<file path="src/rtl/restador_serial.sv">
// Bit-serial subtractor R = A - B (mod 2^WIDTH), LSB first, init/done handshake.
// Define RESTA_OVF_EN to build the signed-overflow flag; otherwise ovf is tied low.
module restador_serial #(
    parameter int WIDTH = 4,
    parameter int CNT_W = 5
) (
    input  logic             clk,
    input  logic             rst,
    input  logic             init,
    input  logic [WIDTH-1:0] A,
    input  logic [WIDTH-1:0] B,
    output logic [WIDTH-1:0] R,
    output logic             borrow,
    output logic             zero,
    output logic             ovf,
    output logic             busy,
    output logic             done
);

    typedef enum logic [1:0] {
        S_IDLE,
        S_LOAD,
        S_RUN,
        S_DONE
    } state_t;

    state_t           r_state;
    state_t           w_next;
    logic [WIDTH-1:0] r_sa;
    logic [WIDTH-1:0] r_sb;
    logic [WIDTH-1:0] r_sr;
    logic [CNT_W-1:0] r_cnt;
    logic             r_br;
    logic             w_a;
    logic             w_b;
    logic             w_d;
    logic             w_br_next;
    logic             w_last;
    logic [WIDTH-1:0] w_sr_next;

    // 1-bit subtractor cell
    assign w_a       = r_sa[0];
    assign w_b       = r_sb[0];
    assign w_d       = w_a ^ w_b ^ r_br;
    assign w_br_next = (~w_a & w_b) | (~(w_a ^ w_b) & r_br);
    assign w_sr_next = {w_d, r_sr[WIDTH-1:1]};
    assign w_last    = (r_cnt == CNT_W'(WIDTH - 1));

    always_ff @(posedge clk or negedge rst) begin
        if (!rst) r_state <= S_IDLE;
        else      r_state <= w_next;
    end

    always_comb begin
        w_next = r_state;
        busy   = 1'b0;
        done   = 1'b0;
        case (r_state)
            S_IDLE: if (init) w_next = S_LOAD;
            S_LOAD: begin
                busy   = 1'b1;
                w_next = S_RUN;
            end
            S_RUN: begin
                busy = 1'b1;
                if (w_last) w_next = S_DONE;
            end
            S_DONE: begin
                done   = 1'b1;
                w_next = S_IDLE;
            end
            default: w_next = S_IDLE;
        endcase
    end

    // Results are latched on the edge entering DONE (using the final bit's
    // cell outputs) so R/borrow/zero are already valid while done is high.
    always_ff @(posedge clk or negedge rst) begin
        if (!rst) begin
            r_sa   <= '0;
            r_sb   <= '0;
            r_sr   <= '0;
            r_cnt  <= '0;
            r_br   <= 1'b0;
            R      <= '0;
            borrow <= 1'b0;
            zero   <= 1'b0;
        end else begin
            case (r_state)
                S_LOAD: begin
                    r_sa  <= A;
                    r_sb  <= B;
                    r_sr  <= '0;
                    r_cnt <= '0;
                    r_br  <= 1'b0;
                end
                S_RUN: begin
                    r_sr  <= w_sr_next;
                    r_sa  <= r_sa >> 1;
                    r_sb  <= r_sb >> 1;
                    r_br  <= w_br_next;
                    r_cnt <= r_cnt + 1'b1;
                    if (w_last) begin
                        R      <= w_sr_next;
                        borrow <= w_br_next;
                        zero   <= (w_sr_next == '0);
                    end
                end
                default: ;
            endcase
        end
    end

`ifdef RESTA_OVF_EN
    logic r_a_msb;
    logic r_b_msb;

    always_ff @(posedge clk or negedge rst) begin
        if (!rst) begin
            r_a_msb <= 1'b0;
            r_b_msb <= 1'b0;
            ovf     <= 1'b0;
        end else begin
            if (r_state == S_LOAD) begin
                r_a_msb <= A[WIDTH-1];
                r_b_msb <= B[WIDTH-1];
            end
            if (r_state == S_RUN && w_last)
                ovf <= (r_a_msb != r_b_msb) && (w_sr_next[WIDTH-1] != r_a_msb);
        end
    end
`else
    assign ovf = 1'b0;
`endif

endmodule

</file>
<file path="config.mk">
export PLATFORM = asap7
export DESIGN_NAME = restador_serial
export DESIGN_NICKNAME = d
export VERILOG_FILES = /design/src/rtl/restador_serial.sv
export SDC_FILE = /design/constraint.sdc
export NUM_CORES = 1
export LEC_CHECK = 0
export BUFFER_PORTS_ARGS = -buffer_cell BUFx2_ASAP7_75t_R
export CAP_MARGIN = 10
export CELL_PAD_IN_SITES_DETAIL_PLACEMENT = 1
export CELL_PAD_IN_SITES_GLOBAL_PLACEMENT = 1
export CORE_ASPECT_RATIO = 1.4
export CORE_MARGIN = 1
export CORE_UTILIZATION = 46
export CORNER = WC
export CTS_CLUSTER_SIZE = 20
export DETAILED_ROUTE_END_ITERATION = 8
export PLACE_DENSITY_LB_ADDON = 0.2
export SLEW_MARGIN = 15
export SYNTH_ARGS = -nofsm -noshare
export SYNTH_HDL_FRONTEND = slang
export SYNTH_SLANG_ARGS = --single-unit
export TNS_END_PERCENT = 10
</file>
<file path="constraint.sdc">
# times in ps, capacitances in fF
create_clock -name clk -period 420 [get_ports clk]
set_input_delay 42 -clock clk [delete_from_list [all_inputs] [get_ports clk]]
set_output_delay 42 -clock clk [all_outputs]
set_load 3 [all_outputs]
</file>
<file path="asap7_excerpts/config.mk">
# From asap7/config.mk (excerpt)
# A value set with ?= is a default, which the design's own settings replace.
export DONT_USE_CELLS          = *x1p*_ASAP7* *xp*_ASAP7*
export DONT_USE_CELLS          += SDF* ICG*
export PLACE_DENSITY ?= 0.60
export MIN_ROUTING_LAYER       ?= M2
export MIN_CLK_ROUTING_LAYER   ?= M4
export MAX_ROUTING_LAYER       ?= M7
</file>
<file path="asap7_excerpts/tech.lef">
# From asap7/lef/asap7_tech_1x_201209.lef (excerpt)
LAYER M1
  TYPE ROUTING ;
  DIRECTION VERTICAL ;
  PITCH 0.036 ;
  WIDTH 0.018 ;
END M1
LAYER M2
  TYPE ROUTING ;
  DIRECTION HORIZONTAL ;
  WIDTH 0.018 ;
  PITCH 0.045 0.036 ;
END M2
LAYER M3
  TYPE ROUTING ;
  DIRECTION VERTICAL ;
  PITCH 0.036 ;
  WIDTH 0.018 ;
END M3
LAYER M4
  TYPE ROUTING ;
  DIRECTION HORIZONTAL ;
  PITCH 0.048 ;
  WIDTH 0.024 ;
END M4
LAYER M5
  TYPE ROUTING ;
  DIRECTION VERTICAL ;
  PITCH 0.048 ;
  WIDTH 0.024 ;
END M5
LAYER M6
  TYPE ROUTING ;
  DIRECTION HORIZONTAL ;
  PITCH 0.064 ;
  WIDTH 0.032 ;
END M6
LAYER M7
  TYPE ROUTING ;
  DIRECTION VERTICAL ;
  PITCH 0.064 ;
  WIDTH 0.032 ;
  TYPE ROUTING ;
  DIRECTION VERTICAL ;
END M7
# From asap7/lef/asap7sc7p5t_28_R_1x_220121a.lef (excerpt)
SITE asap7sc7p5t
  CLASS CORE ;
  SIZE 0.054 BY 0.270 ;
END asap7sc7p5t
</file>
<file path="asap7_excerpts/setRC.tcl">
# From asap7/setRC.tcl (excerpt)
# kohm/um and fF/um, for estimates until the routed wires are extracted.
set_layer_rc -layer M2 -resistance 4.62311E-02 -capacitance 1.84542E-01
set_layer_rc -layer M3 -resistance 3.63251E-02 -capacitance 1.53955E-01
set_layer_rc -layer M4 -resistance 2.03083E-02 -capacitance 1.89434E-01
set_layer_rc -layer M5 -resistance 1.93005E-02 -capacitance 1.71593E-01
set_layer_rc -layer M6 -resistance 1.18619E-02 -capacitance 1.76146E-01
set_layer_rc -layer M7 -resistance 1.25311E-02 -capacitance 1.47030E-01
set_wire_rc -signal -resistance 3.23151E-02 -capacitance 1.73323E-01
set_wire_rc -clock -resistance 5.13971E-02 -capacitance 1.44549E-01
</file>
<file path="asap7_excerpts/cells.lib">
/* Excerpt of the cell library that the flow read, with its values unchanged. It holds, for a
   selection of cell families, the type with the most total area after synthesis (run 1). It also
   covers part of the worst setup path after layout (run 1). Delay tables are given for some arcs of
   that path, cut to the rows and columns near its slews and loads. Of an arc's conditions, only
   those that set its delay on the path are kept. Units and nominal conditions, the same in each
   file, are given once. Everything else is left out. */
/* asap7/lib/NLDM/asap7sc7p5t_AO_RVT_SS_nldm_211120.lib.gz */
library (asap7sc7p5t_AO_RVT_SS_nldm_211120) {
  delay_model : table_lookup;
  capacitive_load_unit (1,ff);
  leakage_power_unit : "1pW";
  time_unit : "1ps";
  voltage_unit : "1V";
  input_threshold_pct_fall : 50;
  input_threshold_pct_rise : 50;
  nom_temperature : 100;
  nom_voltage : 0.63;
  output_threshold_pct_fall : 50;
  output_threshold_pct_rise : 50;
  slew_lower_threshold_pct_fall : 10;
  slew_lower_threshold_pct_rise : 10;
  slew_upper_threshold_pct_fall : 90;
  slew_upper_threshold_pct_rise : 90;
  operating_conditions (PVT_0P63V_100C) {
    process : 1;
    temperature : 100;
    voltage : 0.63;
  }
  cell (AO21x1_ASAP7_75t_R) {
    area : 0.08748;
    leakage_power () {
      value : 1595.57;
    }
    pin (Y) {
      direction : output;
      function : "(A1 * A2) + (B)";
    }
    pin (A1) {
      direction : input;
      capacitance : 0.514506;
    }
    pin (A2) {
      direction : input;
      capacitance : 0.528252;
    }
    pin (B) {
      direction : input;
      capacitance : 0.529141;
    }
  }
}
/* asap7/lib/NLDM/asap7sc7p5t_INVBUF_RVT_SS_nldm_220122.lib.gz */
library (asap7sc7p5t_INVBUF_RVT_SS_nldm_211120) {
  lu_table_template (delay_template_7x7_x1) {
    variable_1 : input_net_transition;
    variable_2 : total_output_net_capacitance;
  }
  cell (BUFx2_ASAP7_75t_R) {
    area : 0.0729;
    pin (Y) {
      direction : output;
      function : "A";
      timing () {
        related_pin : "A";
        timing_sense : positive_unate;
        timing_type : combinational;
        cell_rise (delay_template_7x7_x1) {
          index_1 ("10, 20");
          index_2 ("1.44, 2.88, 5.76");
          values ( \
            "26.3042, 31.6256, 41.1868", \
            "29.897, 35.1704, 44.8399" \
          );
        }
      }
    }
    pin (A) {
      direction : input;
      capacitance : 0.5065;
    }
  }
  cell (BUFx4f_ASAP7_75t_R) {
    area : 0.11664;
    pin (Y) {
      direction : output;
      function : "A";
      timing () {
        related_pin : "A";
        timing_sense : positive_unate;
        timing_type : combinational;
        cell_fall (delay_template_7x7_x1) {
          index_1 ("40, 80");
          index_2 ("11.52, 23.04, 46.08");
          values ( \
            "50.8029, 65.0973, 93.2747", \
            "61.8424, 76.4233, 104.356" \
          );
        }
      }
    }
    pin (A) {
      direction : input;
      capacitance : 0.948612;
    }
  }
}
/* asap7/lib/NLDM/asap7sc7p5t_OA_RVT_SS_nldm_211120.lib.gz */
library (asap7sc7p5t_OA_RVT_SS_nldm_211120) {
  cell (OA21x2_ASAP7_75t_R) {
    area : 0.10206;
    leakage_power () {
      value : 2495.68;
    }
    pin (Y) {
      direction : output;
      function : "(A1 * B) + (A2 * B)";
    }
    pin (A1) {
      direction : input;
      capacitance : 0.513005;
    }
    pin (A2) {
      direction : input;
      capacitance : 0.542924;
    }
    pin (B) {
      direction : input;
      capacitance : 0.531608;
    }
  }
}
/* asap7/lib/NLDM/asap7sc7p5t_SEQ_RVT_SS_nldm_220123.lib */
library (asap7sc7p5t_SEQ_RVT_SS_nldm_220123) {
  lu_table_template (delay_template_7x7) {
    variable_1 : input_net_transition;
    variable_2 : total_output_net_capacitance;
  }
  cell (DFFASRHQNx1_ASAP7_75t_R) {
    area : 0.37908;
    leakage_power () {
      value : 4004.39;
    }
    pin (QN) {
      direction : output;
      function : "IQN";
      timing () {
        related_pin : "CLK";
        timing_sense : non_unate;
        timing_type : rising_edge;
        cell_fall (delay_template_7x7) {
          index_1 ("20, 40, 80");
          index_2 ("1.44, 2.88");
          values ( \
            "95.2297, 109.433", \
            "102.134, 116.347", \
            "113.186, 127.4" \
          );
        }
      }
    }
    pin (CLK) {
      direction : input;
      capacitance : 0.433982;
    }
    pin (D) {
      direction : input;
      capacitance : 0.527811;
    }
    pin (RESETN) {
      direction : input;
      capacitance : 0.704025;
    }
    pin (SETN) {
      direction : input;
      capacitance : 1.02641;
    }
    ff (IQN,IQNN) {
      clear : "!SETN";
      clocked_on : "CLK";
      next_state : "!D";
      preset : "!RESETN";
    }
  }
}
/* asap7/lib/NLDM/asap7sc7p5t_SIMPLE_RVT_SS_nldm_211120.lib.gz */
library (asap7sc7p5t_SIMPLE_RVT_SS_nldm_211120) {
  lu_table_template (delay_template_7x7_x1) {
    variable_1 : input_net_transition;
    variable_2 : total_output_net_capacitance;
  }
  cell (XOR2x2_ASAP7_75t_R) {
    area : 0.16038;
    pin (Y) {
      direction : output;
      function : "(A * !B) + (!A * B)";
      timing () {
        related_pin : "B";
        timing_sense : negative_unate;
        timing_type : combinational;
        when : "A";
        cell_rise (delay_template_7x7_x1) {
          index_1 ("40, 80");
          index_2 ("1.44, 2.88");
          values ( \
            "59.9333, 65.8999", \
            "69.838, 75.7896" \
          );
        }
      }
    }
    pin (A) {
      direction : input;
      capacitance : 0.847255;
    }
    pin (B) {
      direction : input;
      capacitance : 0.901156;
    }
  }
}
</file>
* Yosys cells after proc, flatten, opt, wreduce, memory -nomap -nowiden
Index checks and enable logic that the tools add are counted.
** Operators by class
- Add/subtract/negate cells :: 1
- Multipliers :: 0
- Div/mod/pow operators :: 0
- $lt $le $gt $ge :: 0
- Equal/unequal tests :: 6
- Shift-type cells :: 0
- Mux-type cells :: 10
- Bitwise logic cells :: 7
- Reduce and logical (&&, ||, !) cells :: 6
** Operators by type and width (number)
- $pmux 4 s2 :: 3
- $pmux 5 s2 :: 1
- $pmux 2 s4 :: 1
- $add 5x1->5 const B :: 1
- $eq 5x2->1 const B :: 1
- $eq 2x2->1 const B :: 2
- $logic_not 4->1 :: 1
- $mux 2 :: 2
- $ne 2x2->1 const B :: 2
- $reduce_and 2->1 :: 2
- $and 1x1->1 :: 2
- $eq 2x1->1 const B :: 1
- $logic_not 2->1 :: 1
- $mux 1 :: 2
- $not 1->1 :: 2
- $pmux 1 s2 :: 1
- $reduce_bool 2->1 :: 1
- $reduce_or 2->1 :: 1
- $xor 1x1->1 :: 2
- $or 1x1->1 :: 1
** Storage, ports and cells
- Flip-flop bits (word level) :: 26
- Latch bits :: 0
- RAM bits :: 0
- Bits in read-only memories :: 0
- Logic and storage cells :: 39
- Memories :: 0

* Depth between registers and ports, before layout
Gate-level depths: netlist (run 1).
- Word-level depth :: 5
- Depth in mapped cells :: 5
- Gate-level depth less buffers :: 5

* Worst setup path before layout (run 1)
Ideal clock, no wire load.
- Kind :: flip-flop to flip-flop
- From :: register r_br
- To :: register zero
- Library setup time :: 34.8 ps
- Arrival time :: 321.3 ps
- Data required time :: 385.2 ps
- Path slack :: 63.9 ps
- Cell stages (with the launch flop) :: 6
- Period minus slack after synthesis :: 356.1 ps
- Cell sequence :: DFFASRHQNx1 INVx1 FAx1 OR4x1 NOR2x1 AO21x1
** On the way
- Word-level cells in the longest chain between the ends :: 2
** Ends and longest elaborated chain
- from (decl) :: line 33 : logic r_br;
- from (signal assigned) :: line 101 : r_br <= w_br_next;
- $xor 1x1->1 :: line 44 : assign w_d = w_a ^ w_b ^ r_br;
- net w_d :: line 36 : logic w_d;
- $logic_not 4->1 :: line 106 : zero <= (w_sr_next == '0);
- to (signal assigned) :: line 106
- to (decl) :: line 14 : output logic zero,
The timed path passes the listed nets, and every way through them passes these cells.
A chain may end at the register's enable or synchronous reset.

* Worst setup path after layout (run 1)
- From :: register r_state[0]
- To :: output busy
** On the way
- Word-level cells in the longest chain between the ends :: 3
- Elaborated cells on any way between the ends :: 4
** Ends and longest elaborated chain
- from (decl) :: line 27 : state_t r_state;
- from (signal assigned) :: line 51 : else r_state <= w_next;
- $eq 2x2->1 / $eq 2x1->1 (equally long branches) :: line 58 : case (r_state)
- $reduce_or 2->1 (no source line) (*)
- $mux 1 (*) :: line 58
- to (decl) :: line 16 : output logic busy,
Every way passes the cells marked *; elsewhere a longest branch is shown, timed or not.

* Use of the excerpt's cells after synthesis (run 1)
** Instances and area
- DFFASRHQNx1 :: number 25, total area 9.477 um^2
- AO21x1 :: number 17, total area 1.487 um^2
- OA21x2 :: number 12, total area 1.225 um^2
- BUFx2 :: number 8, total area 0.583 um^2
- XOR2x2 :: number 2, total area 0.321 um^2
- types not in the excerpt (22) :: number 85, total area 7.159 um^2
- total :: number 149, total area 20.252 um^2

* Slew, load and delay along the final worst setup path (run 1)
Extracted parasitics: loads include the wires, and delays are computed at the effective capacitance, not at the whole load.
** Launch
- Kind :: flip-flop to output port
- Launch clock arrival :: 75.4 ps
** Arc by arc
- DFFASRHQNx1 :: arc CLK->QN, edges rise->fall, input wire delay 0.0 ps, input slew 67.9 ps, fanout 2, load capacitance 1.68 fF, arc delay 112.1 ps
- BUFx4f :: arc A->Y, edges fall->fall, input wire delay 0.1 ps, input slew 47.5 ps, fanout 33, load capacitance 24.52 fF, arc delay 67.6 ps
- XOR2x2 :: arc B->Y, edges fall->rise, input wire delay 2.8 ps, input slew 73.3 ps, fanout 1, load capacitance 0.61 fF, arc delay 64.7 ps
- BUFx2 :: arc A->Y, edges rise->rise, input wire delay 0.0 ps, input slew 16.3 ps, fanout 1, load capacitance 3.16 fF, arc delay 34.7 ps
** End of the path
- Arrival time :: 357.9 ps
- Data required time :: 378.0 ps
- Path slack :: 20.1 ps

==> results of run 1 <==
[flip-flops by register name, summed over array words and instances, names as in the netlist]
name	flops
borrow	1
r_state	2
r_sa	4
r_cnt	5
r_sb	4
r_sr	3
r_br	1
R	4
zero	1
[metrics by stage]
step | instance area (um2) | instances | power (W)
after floorplan | 21.30 | 173 | 0.0002793
after CTS | 24.47 | 249 | 0.0003400
after detailed placement | 23.97 | 244 | 0.0003096
final | 24.49 | 249 | 0.0003370
after global placement | 23.97 | 244 | 0.0003041
after global routing | 24.49 | 249 | 0.0003528
[where the power goes]
| group | internal (W) | total [W] | switching [W] |
|---|---|---|---|
| clock | 0.0000136 | 0.0000302 | 0.0000166 |
| combinational | 0.000100 | 0.000198 | 0.0000982 |
| sequential | 0.0000904 | 0.000108 | 0.0000179 |
| total | 0.000204 | 0.000337 | 0.000133 |
[placed cells by master (no fill, tap or decap), drive strengths merged, types with 2 or more instances in the layout]
cell	n
AND2	5
AND3	6
AO21	17
AO32	2
AOI21	2
BUF	30
DFFASRHQN	25
INV	25
NAND2	13
NOR2	4
OA21	12
OA211	8
OAI22	2
OR2	5
OR4	2
TIEHI	25
XOR2	2
[cells by family (layout without fill, tap and decap cells)]
| logic type | count (synthesis) | after routing | share of synthesized area [%] |
|---|---|---|---|
| AO/OA/AOI/OAI | 44 | 44 | 22.39 |
| XOR/XNOR | 3 | 3 | 2.376 |
| adder cells (fa/ha/maj) | 1 | 1 | 1.008 |
| buffers and inverters | 35 | 55 | 9.431 |
| flip-flops | 25 | 25 | 46.80 |
| other | 2 | 26 | 0.4320 |
| AND/OR/NAND/NOR | 39 | 39 | 17.57 |
[worst paths after layout]
| check | to | slack, ps | cells past startpoint |
|---|---|---|---|
| setup / recovery | busy | 20 | 3 |
| hold / removal | r_cnt[3] | 5 | 2 |
| setup reg to reg | zero | 31 | 5 |
| hold reg to reg | r_sr[1] | 89 | 1 |
| max in group asynchronous | r_sa[3] | 371 | 2 |
| min in group clk | r_state[0] | 9 | 3 |
[critical path, stage by stage (launching register included)]
cell and delay (ps):
DFFASRHQNx1_ASAP7_75t_R 112, BUFx4f_ASAP7_75t_R 68, XOR2x2_ASAP7_75t_R 65, BUFx2_ASAP7_75t_R 35
[final cells by class]
| type | instances | area share [%] |
|---|---|---|
| Timing Repair Buffer | 26 | 7.976 |
| Inverter | 25 | 4.464 |
| Multi-Input combinational cell | 87 | 35.83 |
| Sequential cell | 25 | 38.69 |
| Clock buffer | 4 | 1.726 |
| Tap cell | 56 | 6.667 |
| Tie cell | 26 | 4.643 |
[per-layer routing]
metal / global-route usage (%) / up-vias
M1: - / 545
M2: 12.80 / 763
M3: 15.40 / 52
M4: 1.539 / 17
M5: 1.967 / 0
M6: 0 / 0
M7: 0 / -
[what timing repair did]
item                                    in CTS  in global routing
endpoints found under the setup margin       0                  1
hold buffers                                 1                  0
endpoints found under the hold margin       25                  0
gates resized for setup                      0                  2
==> results summary, run 1 <==
The flow ran to the end, and the final reports show no timing, DRC or antenna violations. The number of antenna cells inserted is 0. IR analysis of the VDD net gives a maximum drop of between 0.006 and 0.007 V. The worst register-to-register path begins at r_br. The netlist uses 27 different library cells.

The fill cell total of the finished layout is 326. The gate count after technology mapping is about 150. The y dimension of the die came out at 9.850 um. The die span in x is around 7.6 um. The power density relative to cell area is 13760 mW/mm2.

The half-perimeter wire length after detailed placement is ~290 um. The remaining antenna violation count is 0. The final critical path takes up a little over nine tenths of the cycle. The count of unresolved DRC violations after routing came out at 0. The total grt overflow is 0. The critical path start-end classification is reg2out. The maximum level of the CTS H-tree came out at 1.

Detailed routing inserted a total of 1377 vias. The path class of the tightest hold or removal check is in2async. The clock drives 25 sinks. Setup violations remaining at the end of the flow were counted as 0.

The first-pass GRT wire length is approximately 650 um. Across the routed clock network, the largest skew measured is around 9.3 ps. For the pin with the worst max-slew slack, the measured transition is around 160 ps. The worst setup path is captured at a primary output. The async set-or-reset flop fraction in the synthesized netlist came out at 100.0%. The initial core utilization came out at roughly 48%. The quantity of I/O buffers inserted on ports came out at 18. The M4 wire length is around 22 um. The footprint of the flip-flops and latches came out at 9.477 um2. The area of the die is 74.93 um2. The total routed wirelength is 376 um.

The area added between synthesis and finish came out at 20.95%. The maximum clock path buffer count came out at 2. The number of primary I/O pins came out at 20. The routed length on M3 is 215 um. For the worst setup path, the data arrival time is 358 ps. TritonCTS built the clock tree. The most used flip-flop cell after synthesis is DFFASRHQNx1_ASAP7_75t_R. The clock transition at the register clock pins on the worst setup and hold paths after CTS is just under 70 ps. The total negative slack for setup checks is 0 ps. The total number of nets in the final design is 206. Ranked by instance count, the synthesized netlist is headed by 25 x DFFASRHQNx1_ASAP7_75t_R, 25 x INVx1_ASAP7_75t_R, 17 x AO21x1_ASAP7_75t_R. The reported leakage power came out at approximately 210 nW. STA classifies the critical path startpoint as a register. The final standard cell utilization of the core came out at 58.25%. Summing every instance area after synthesis gives a little over 20 um2. The maximum number of pins on one net before global-route repair came out at 34. The total of max-cap violations is 0. Sequential elements use between 40 and 50% of the synthesized area. For this run, the number of Yosys warnings is 1. The share of cells above drive strength 1 came out at 32.64%.

The final setup slack of the worst path came out at 20.11 ps. The post-placement worst setup slack came out at 32.44 ps. The register bit count reported by yosys came out at 25. The top-area cell type share of the netlist area came out at between 40% and 50%. The critical path starts at r_state[0]. The average wire length per cell after detail routing is 1.510 um. The total area of multi-input combinational cells came out at 8.777 um2.

The global-route usage over all layers came out at 6.613%. The post-route worst hold slack came out at slightly below 5 ps. For the worst setup path, the data required time is 378 ps. After floorplanning, the core was divided into 28 placement rows. The fmax is 2.501 GHz. The number of buffers inserted by post-CTS setup repair is 0. Headroom to the max-slew limit came out at about half.

The number of failing hold endpoints at the final stage is 0. The post-route minimum period came out at 399.9 ps. The DRC violation total after the first TritonRoute iteration came out at 12. After detailed routing, the number of vias per cell comes to between 5 and 6. The highest net fanout along the worst path is 33. The top routing layer in use is M5. The length of routed wiring on M2 came out at roughly 130 um. The via count of the first global-routing pass is 1448. The mean instance size in the synthesized netlist came out at 0.1359 um2. At the end of routability-driven placement, the weighted congestion stood at 0.4836. Setup repair after global routing left no endpoint under its margin. The latest clock arrival within the worst-skew pair came out at 75 ps. The area of the placeable core is 42.05 um2. Buffers inserted during clock tree synthesis total 3.

Summed over all instances, the cell type with the most area after synthesis is DFFASRHQNx1_ASAP7_75t_R. Before antenna repair, the detailed router went through 3 iterations. In this run the clock root is driven by a BUFx2_ASAP7_75t_R.

The number of max-slew violations in the final report came to 0. Yosys attributes the largest share of cell area to DFFASRHQNx1_ASAP7_75t_R 47%, AO21x1_ASAP7_75t_R 7.3%, OA21x2_ASAP7_75t_R 6.0%, NAND2x1_ASAP7_75t_R 5.6%, INVx1_ASAP7_75t_R 5.4%.
(Power assumes the default switching activity.)
==> inputs of run 2 (changes only) <==
--- a/config.mk
+++ b/config.mk
@@ -6,14 +6,13 @@
 export NUM_CORES = 1
 export LEC_CHECK = 0
 export BUFFER_PORTS_ARGS = -buffer_cell BUFx2_ASAP7_75t_R
-export CAP_MARGIN = 10
 export CELL_PAD_IN_SITES_DETAIL_PLACEMENT = 1
 export CELL_PAD_IN_SITES_GLOBAL_PLACEMENT = 1
 export CORE_ASPECT_RATIO = 1.4
 export CORE_MARGIN = 1
 export CORE_UTILIZATION = 46
 export CORNER = WC
-export CTS_CLUSTER_SIZE = 20
+export CTS_CLUSTER_SIZE = 10
 export DETAILED_ROUTE_END_ITERATION = 8
 export PLACE_DENSITY_LB_ADDON = 0.2
 export SLEW_MARGIN = 15
==> constraint.sdc (replaced) <==
# times in ps, capacitances in fF
create_clock -name clk -period 420 [get_ports clk]
set_input_delay 84 -clock clk [delete_from_list [all_inputs] [get_ports clk]]
set_output_delay 84 -clock clk [all_outputs]
set_load 3 [all_outputs]
==> run 2 against run 1 <==
  * Worst hold slack gained 20 ps
  * Cell count grew 3.6%
  * Highest routed layer unchanged
  * First-iteration DRC count grew to 2.8 times the previous value
  * Final area grew 3.2%
  * Total power grew 4.6%
  * Die area is the same
  * Combinational power grew 11%
  * Global-route usage grew 0.23 points
  * Maximum frequency shrank 2.6%
==> results summary, run 2 (same netlist as run 1, synthesis figures left out) <==
The length in cells of the worst reg-to-reg path came out at 6 (+1). The final setup slack of the worst path is 9.391 ps (-10.72 ps). TritonCTS built the clock tree.

The number of flip-flops under the largest register name is 5 (unchanged). The top cell types in the final layout, fill and taps aside, are 35 x BUFx2_ASAP7_75t_R, 25 x DFFASRHQNx1_ASAP7_75t_R, 25 x TIEHIx1_ASAP7_75t_R, 25 x INVx1_ASAP7_75t_R, 17 x AO21x1_ASAP7_75t_R. The quantity of I/O buffers inserted on ports is 18 (unchanged). The die span in x came out at 7.607 um (unchanged). The number of search-and-repair iterations in the first detailed-routing pass came out at 2 (-1).

The total routed wirelength came out at 428 um (+14%). The endpoint arrival time on the critical path was 327 ps (-31 ps). The total of max-cap violations came out at 0 (unchanged). The hold-fix buffer count after cts came out at 0 (-1).

The required arrival time at the worst endpoint came to 336 ps (-42 ps). The half-perimeter wire length after detailed placement is 301.7 um (+5.5%). The overall power after layout came to 0.0003525 W (+4.6%). The y dimension of the die came to 9.850 um (unchanged). The number of antenna cells inserted is 0 (unchanged). The post-route worst hold slack came out at 24.78 ps (+19.81 ps).

The area of the placeable core came out at 42.05 um2 (unchanged). The total via count in the routed design is 1494 (+8.5%). The post-route cell area came out at 25.28 um2 (+3.2%).

The clock buffer count from CTS is 3 (unchanged). The remaining antenna violation count came out at 0 (unchanged). The routed via count divided by cell count came out at 5.791 (+4.7%). The DRC violation total after the first TritonRoute iteration was 34 (+22).

The number of max-slew violations in the final report came out at 0 (unchanged). The clock transition at the register clock pins on the worst setup and hold paths after CTS is 64 ps (-4 ps). The type of the tightest min-delay check is in2async. The total grt overflow is 0 (unchanged). The final estimated routing congestion in global placement came out at 0.4816 (-0.41%). The fill cell total of the finished layout was 337 (+3.4%).

The setup skew after layout came out at 7.335 ps (-1.991 ps). The maximum level of the CTS H-tree came to 1 (unchanged). In this run the critical register-to-register path is captured at r_cnt[4]. The fmax came to 2.435 GHz (-2.6%). The post-placement worst setup slack came out at 34.08 ps (+1.648 ps).

The global-route usage over all layers came out at 6.838% (+0.23 points). The highest net fanout along the worst path is 7 (-79%). The area added between synthesis and finish is 24.84%. The worst register-to-register path begins at r_state[1]. The total area of multi-input combinational cells is 8.777 um2 (unchanged).

By startpoint and endpoint, the worst setup path is classified as reg2out. The internal reg-to-reg setup slack came to 29 ps (-2 ps). The average wire length per cell after detail routing came to 1.659 um (+9.9%). STA classifies the critical path endpoint as a primary output.

The number of primary I/O pins is 20 (unchanged). The standard-cell row count came out at 28 (unchanged). The flow ran to the end, and the final reports show no timing, DRC or antenna violations. The most critical setup path has its startpoint at r_state[1]. The area of the die is 74.93 um2 (unchanged). The share of cells above drive strength 1 is 35.64% (+3.0 points). The total number of nets in the final design is 215 (+4.4%). The footprint of the flip-flops and latches came out at 9.477 um2 (unchanged).

The total of endpoints with negative setup slack in the final report came out at 0 (unchanged). The worst relative slew slack is 48.43% (-0.21 points). The count of unresolved DRC violations after routing came out at 0 (unchanged).

The power density relative to cell area is 13940 mW/mm2 (+1.3%). The post-route minimum period came out at 410.6 ps (+10.72 ps). The maximum clock path buffer count is 2 (unchanged). The latest clock arrival within the worst-skew pair came out at 74 ps (about the same). The via count of the first global-routing pass is 1515 (+4.6%).

The maximum number of pins on one net before global-route repair came out at 26 (-24%). The total negative slack for setup checks is 0 ps (unchanged). The maximum vdd ir drop came out at 0.005731 V (-9.7%). Setup repair after global routing left no endpoint under its margin. The first-pass GRT wire length is 673 um (+3.1%).

The number of failing hold endpoints at the final stage is 0 (unchanged). The CTS sink count came out at 25 (unchanged). The post-place instance area came out at 24.03 um2 (+0.24%). The root cell of the clock tree is BUFx2_ASAP7_75t_R. Ranked by flip-flop count, first place goes to r_cnt. The reported leakage power is 220.9 nW (+5.9%).

The initial core utilization is 48.16% (unchanged). The post-route fraction of the period consumed by the critical path came out at 97.76% (+2.6 points). Leaving out fill and tap cells, the most frequent cell in the layout is BUFx2_ASAP7_75t_R.

The pin slew with the least headroom to its limit is 165.0 ps (+0.6812 ps). The worst setup path is launched from a register.
==> run 2: changes by cell type in the layout (fill, tap and decap cells not counted) <==
| cell | delta |
|---|---|
| BUFx4f_ASAP7_75t_R | -1 |
| BUFx2_ASAP7_75t_R | +8 |
| BUFx3_ASAP7_75t_R | -1 |
| BUFx10_ASAP7_75t_R | +1 |
| BUFx4_ASAP7_75t_R | +2 |
==> run 2: repair_timing <==
action | 4_1_cts | 5_1_grt
setup buffers | 1 | 7
endpoints found under the setup margin | 1 | 1
cloned | 1 | 1
resized for setup | 3 | 1
pin swaps | 0 | 0
==> run 2: where the power goes <==
group | switching (W) | internal (W)
logic | 0.000105 | 0.000114
clock network | 0.0000163 | 0.00000758
registers | 0.0000185 | 0.0000905
==> run 2: worst max-delay path by stage <==
| stage | cells after the start | to |
|---|---|---|
| global placement | 5 | zero |
| CTS | 3 | busy |
| global route | 3 | busy |
| finish | 3 | busy |
| floorplan | 5 | zero |
| detailed placement | 5 | zero |
==> run 2: layer usage <==
metal  routed length, um  track usage [%]
M4                    20            1.429
M6                     0                0
M5                    10            1.803
M2                   149            12.67
M7                     0                0
M3                   247            16.67
==> run 2: layout make-up <==
type                            count  share of cell area [%]
Tie cell                           26                   4.498
Multi-Input combinational cell     87                   34.72
Sequential cell                    25                   37.49
Clock buffer                        4                   1.153
Timing Repair Buffer               35                   11.36
Tap cell                           56                   6.459
Inverter                           25                   4.325
==> run 2: worst max-delay path, stage by stage, from the launching register on <==
cell and delay (ps):
DFFASRHQNx1_ASAP7_75t_R 120, BUFx10_ASAP7_75t_R 50, XOR2x2_ASAP7_75t_R 48, BUFx2_ASAP7_75t_R 34
==> run 2: per-stage QoR <==
stage | instances | utilization, %
3_3_place_gp | 244 | 57.14
3_5_place_dp | 244 | 57.14
4_1_cts | 250 | 58.53
6_report | 258 | 60.12
2_1_floorplan | 173 | -
5_1_grt | 258 | 60.12
==> inputs of run 3 (changes only) <==
--- a/config.mk
+++ b/config.mk
@@ -8,13 +8,14 @@
 export BUFFER_PORTS_ARGS = -buffer_cell BUFx2_ASAP7_75t_R
 export CELL_PAD_IN_SITES_DETAIL_PLACEMENT = 1
 export CELL_PAD_IN_SITES_GLOBAL_PLACEMENT = 1
-export CORE_ASPECT_RATIO = 1.4
+export CORE_ASPECT_RATIO = 0.75
 export CORE_MARGIN = 1
-export CORE_UTILIZATION = 46
+export CORE_UTILIZATION = 43
 export CORNER = WC
 export CTS_CLUSTER_SIZE = 10
 export DETAILED_ROUTE_END_ITERATION = 8
 export PLACE_DENSITY_LB_ADDON = 0.2
+export REMOVE_ABC_BUFFERS = 1
 export SLEW_MARGIN = 15
 export SYNTH_ARGS = -nofsm -noshare
 export SYNTH_HDL_FRONTEND = slang
==> run 3 against run 2 <==
  * Final area shrank 3.2%
  * Via count shrank 1.0%
  * Critical endpoint unchanged
  * Clock skew grew 6.1 ps
  * Core utilization down 5.4 points
  * Clock power is 5% higher
  * Routed wire length down 7.0%
  * Worst setup slack worse by 0.39 ps
  * Non-clock buffer count is 4 lower
  * Cell count fell by 7.0%
  * Combinational power shrank 5%
  * Sequential power about the same
  * Largest cell class unchanged
  * Sequential cell count is the same
==> results summary, run 3 (same netlist as run 1, synthesis figures left out) <==
The post-place instance area is 23.61 um2 (-1.8%). By startpoint and endpoint, the worst setup path is classified as reg2out. Grouping stages by cell kind, the critical path spends the most delay in flip-flops. The final standard cell utilization of the core is 54.73% (-5.4 points). The share of cells above drive strength 1 came out at 34.34% (-1.3 points). The type of the tightest min-delay check is in2async. The global-route usage over all layers is 6.495% (-0.34 points). The maximum number of pins on one net before global-route repair came out at 26 (unchanged). The worst relative slew slack came out at 45.69% (-2.7 points). The M2 layer usage reported by global route came out at 13.80% (+1.1 points).

The DRC violation total after the first TritonRoute iteration is 14 (-59%). The number of search-and-repair iterations in the first detailed-routing pass is 3 (+1). The number of max-slew violations in the final report was 0 (unchanged).

The pin slew with the least headroom to its limit came out at 173.8 ps (+8.760 ps). The hold-fix buffer count after cts is 0 (unchanged). The cell sitting at the root of the clock tree is a BUFx2_ASAP7_75t_R. The top cell types in the final layout, fill and taps aside, are 30 x BUFx2_ASAP7_75t_R, 25 x DFFASRHQNx1_ASAP7_75t_R, 25 x TIEHIx1_ASAP7_75t_R, 25 x INVx1_ASAP7_75t_R, 17 x AO21x1_ASAP7_75t_R. The total of endpoints with negative setup slack in the final report is 0 (unchanged). The number of antenna cells inserted is 0 (unchanged).

The worst setup path is captured at a primary output. The overall power after layout came out at 0.0003455 W (-2.0%). The startpoint of the most critical register-to-register path is r_state[0]. The reported leakage power came out at 213.2 nW (-3.5%). The M4 wire length came to 36 um (+80%). The routed via count divided by cell count is 6.163 (+6.4%).

The post-route cell area came to 24.47 um2 (-3.2%). The startpoint type of the worst setup path is a register. The standard-cell row count came out at 21 (-25%). The length in cells of the worst reg-to-reg path came out at 5 (-1). The busiest metal layer after global routing is M3. The fmax is 2.433 GHz (about the same). The total grt overflow was 0 (unchanged). The peak per-stage delay on the critical path is 119 ps (about the same). The M4 layer usage reported by global route came out at 2.275% (+0.85 points). The latest clock arrival within the worst-skew pair is 81 ps (+7 ps).

The area added between synthesis and finish came out at 20.80%. The total via count in the routed design came to 1479 (-1.0%). The total of max-cap violations is 0 (unchanged). The critical path goes through BUFx10, XOR2x2, BUFx3. The y dimension of the die came out at 7.943 um (-19%). The number of flip-flops under the largest register name is 5 (unchanged).

The via count of the first global-routing pass was 1445 (-4.6%). The number of failing hold endpoints at the final stage was 0 (unchanged). The area of the die came out at 78.83 um2 (+5.2%). The fill cell total of the finished layout is 334 (-0.89%). The total number of nets in the final design came to 211 (-1.9%). The final estimated routing congestion in global placement came to 0.5422 (+13%). The post-route minimum period came out at 411.0 ps (+0.3897 ps). TritonCTS built the clock tree. The clock transition at the register clock pins on the worst setup and hold paths after CTS is 79 ps (+14 ps). The endpoint arrival time on the critical path is 327 ps (about the same). The half-perimeter wire length after detailed placement is 277.4 um (-8.1%).

The length of routed wiring on M2 came out at 154 um (+3.4%). The worst register-to-register path ends at borrow. The maximum level of the CTS H-tree came to 1 (unchanged). Ranked by flip-flop count, first place goes to r_cnt. The initial core utilization is 45.30% (-2.9 points). The clock buffer count from CTS was 3 (unchanged). The CTS sink count was 25 (unchanged). The area of the placeable core came to 44.70 um2 (+6.3%).

The power density relative to cell area came to 14120 mW/mm2 (+1.3%). The number of buffers and inverters on the critical path came out at 2 (unchanged). The maximum clock path buffer count came out at 2 (unchanged). The required arrival time at the worst endpoint is 336 ps (about the same). The run finished with clean final reports.

The footprint of the flip-flops and latches is 9.477 um2 (unchanged). The setup skew after layout came to 13.43 ps (+6.094 ps). The die span in x came out at 9.924 um (+30%). The first-pass GRT wire length came out at 656 um (-2.5%). The maximum vdd ir drop is 0.003791 V (-34%). Leaving out fill and tap cells, the most frequent cell in the layout is BUFx2_ASAP7_75t_R. The post-route fraction of the period consumed by the critical path is 97.86% (about the same). The average wire length per cell after detail routing is 1.658 um (about the same). The internal reg-to-reg setup slack is 22 ps (-8 ps). The M3 track demand over resource is 13.99% (-2.7 points). The remaining antenna violation count came to 0 (unchanged).

The total area of multi-input combinational cells was 8.777 um2 (unchanged). The count of unresolved DRC violations after routing is 0 (unchanged). The number of primary I/O pins came out at 20 (unchanged).

The total routed wirelength is 398 um (-7.0%). The highest net fanout along the worst path came out at 5 (-2). The slowest stage of the critical path is the DFFASRHQNx1_ASAP7_75t_R cell. The routed length on M3 came out at 198 um (-20%). The quantity of I/O buffers inserted on ports was 18 (unchanged).
[run 3: cell count changes in the layout (fill, tap and decap cells not counted)]
cell                previous run  this run
BUFx3_ASAP7_75t_R              0         2
INVx4_ASAP7_75t_R              0         1
BUFx10_ASAP7_75t_R             2         1
BUFx4_ASAP7_75t_R              2         1
BUFx2_ASAP7_75t_R             35        30
[run 3: area by class of cell]
cell class	instances	area share [%]
flip-flops and latches	25	38.74
multi-input cells	87	35.88
repair buffers	31	10.01
well taps	42	5.006
tie cells	26	4.648
inverters	25	4.470
clock buffers	3	0.8939
clock inverters	1	0.3576
[run 3: worst max-delay path by stage]
stage | from | end | cells after the start
finish | r_state[0] | busy | 3
global route | r_state[0] | busy | 3
CTS | r_state[0] | busy | 3
global placement | r_br | zero | 5
detailed placement | r_br | zero | 5
floorplan | r_state[0] | R[0] | 4
[run 3: per-layer routing]
| metal | up-vias | share of wire (%) |
|---|---|---|
| M4 | 12 | 9.0 |
| M7 | - | 0 |
| M2 | 824 | 39 |
| M3 | 88 | 50 |
| M6 | 0 | 0 |
| M1 | 555 | - |
| M5 | 0 | 2.5 |
[run 3: per-stage QoR]
step	cells	TNS, ps	hold WS (ps)	setup WS (ps)
4_1_cts	239	0	22.05	6.557
3_3_place_gp	230	0	86.86	45.23
2_1_floorplan	163	-1538	55.75	-164.4
5_1_grt	240	-0.4765	22.66	-0.4765
6_report	240	0	19.68	9.001
3_5_place_dp	230	0	88.07	35.77
[run 3: report_power, final]
part           switching, W  total [W]  internal, W
registers         0.0000194   0.000110    0.0000905
logic              0.000100   0.000210     0.000110
clock network     0.0000184  0.0000252   0.00000687
[run 3: what timing repair did]
item | CTS | global route
endpoints found under the setup margin | 1 | 1
resized for setup | 1 | 2
gates cloned | 1 | 0
setup buffers | 4 | 1
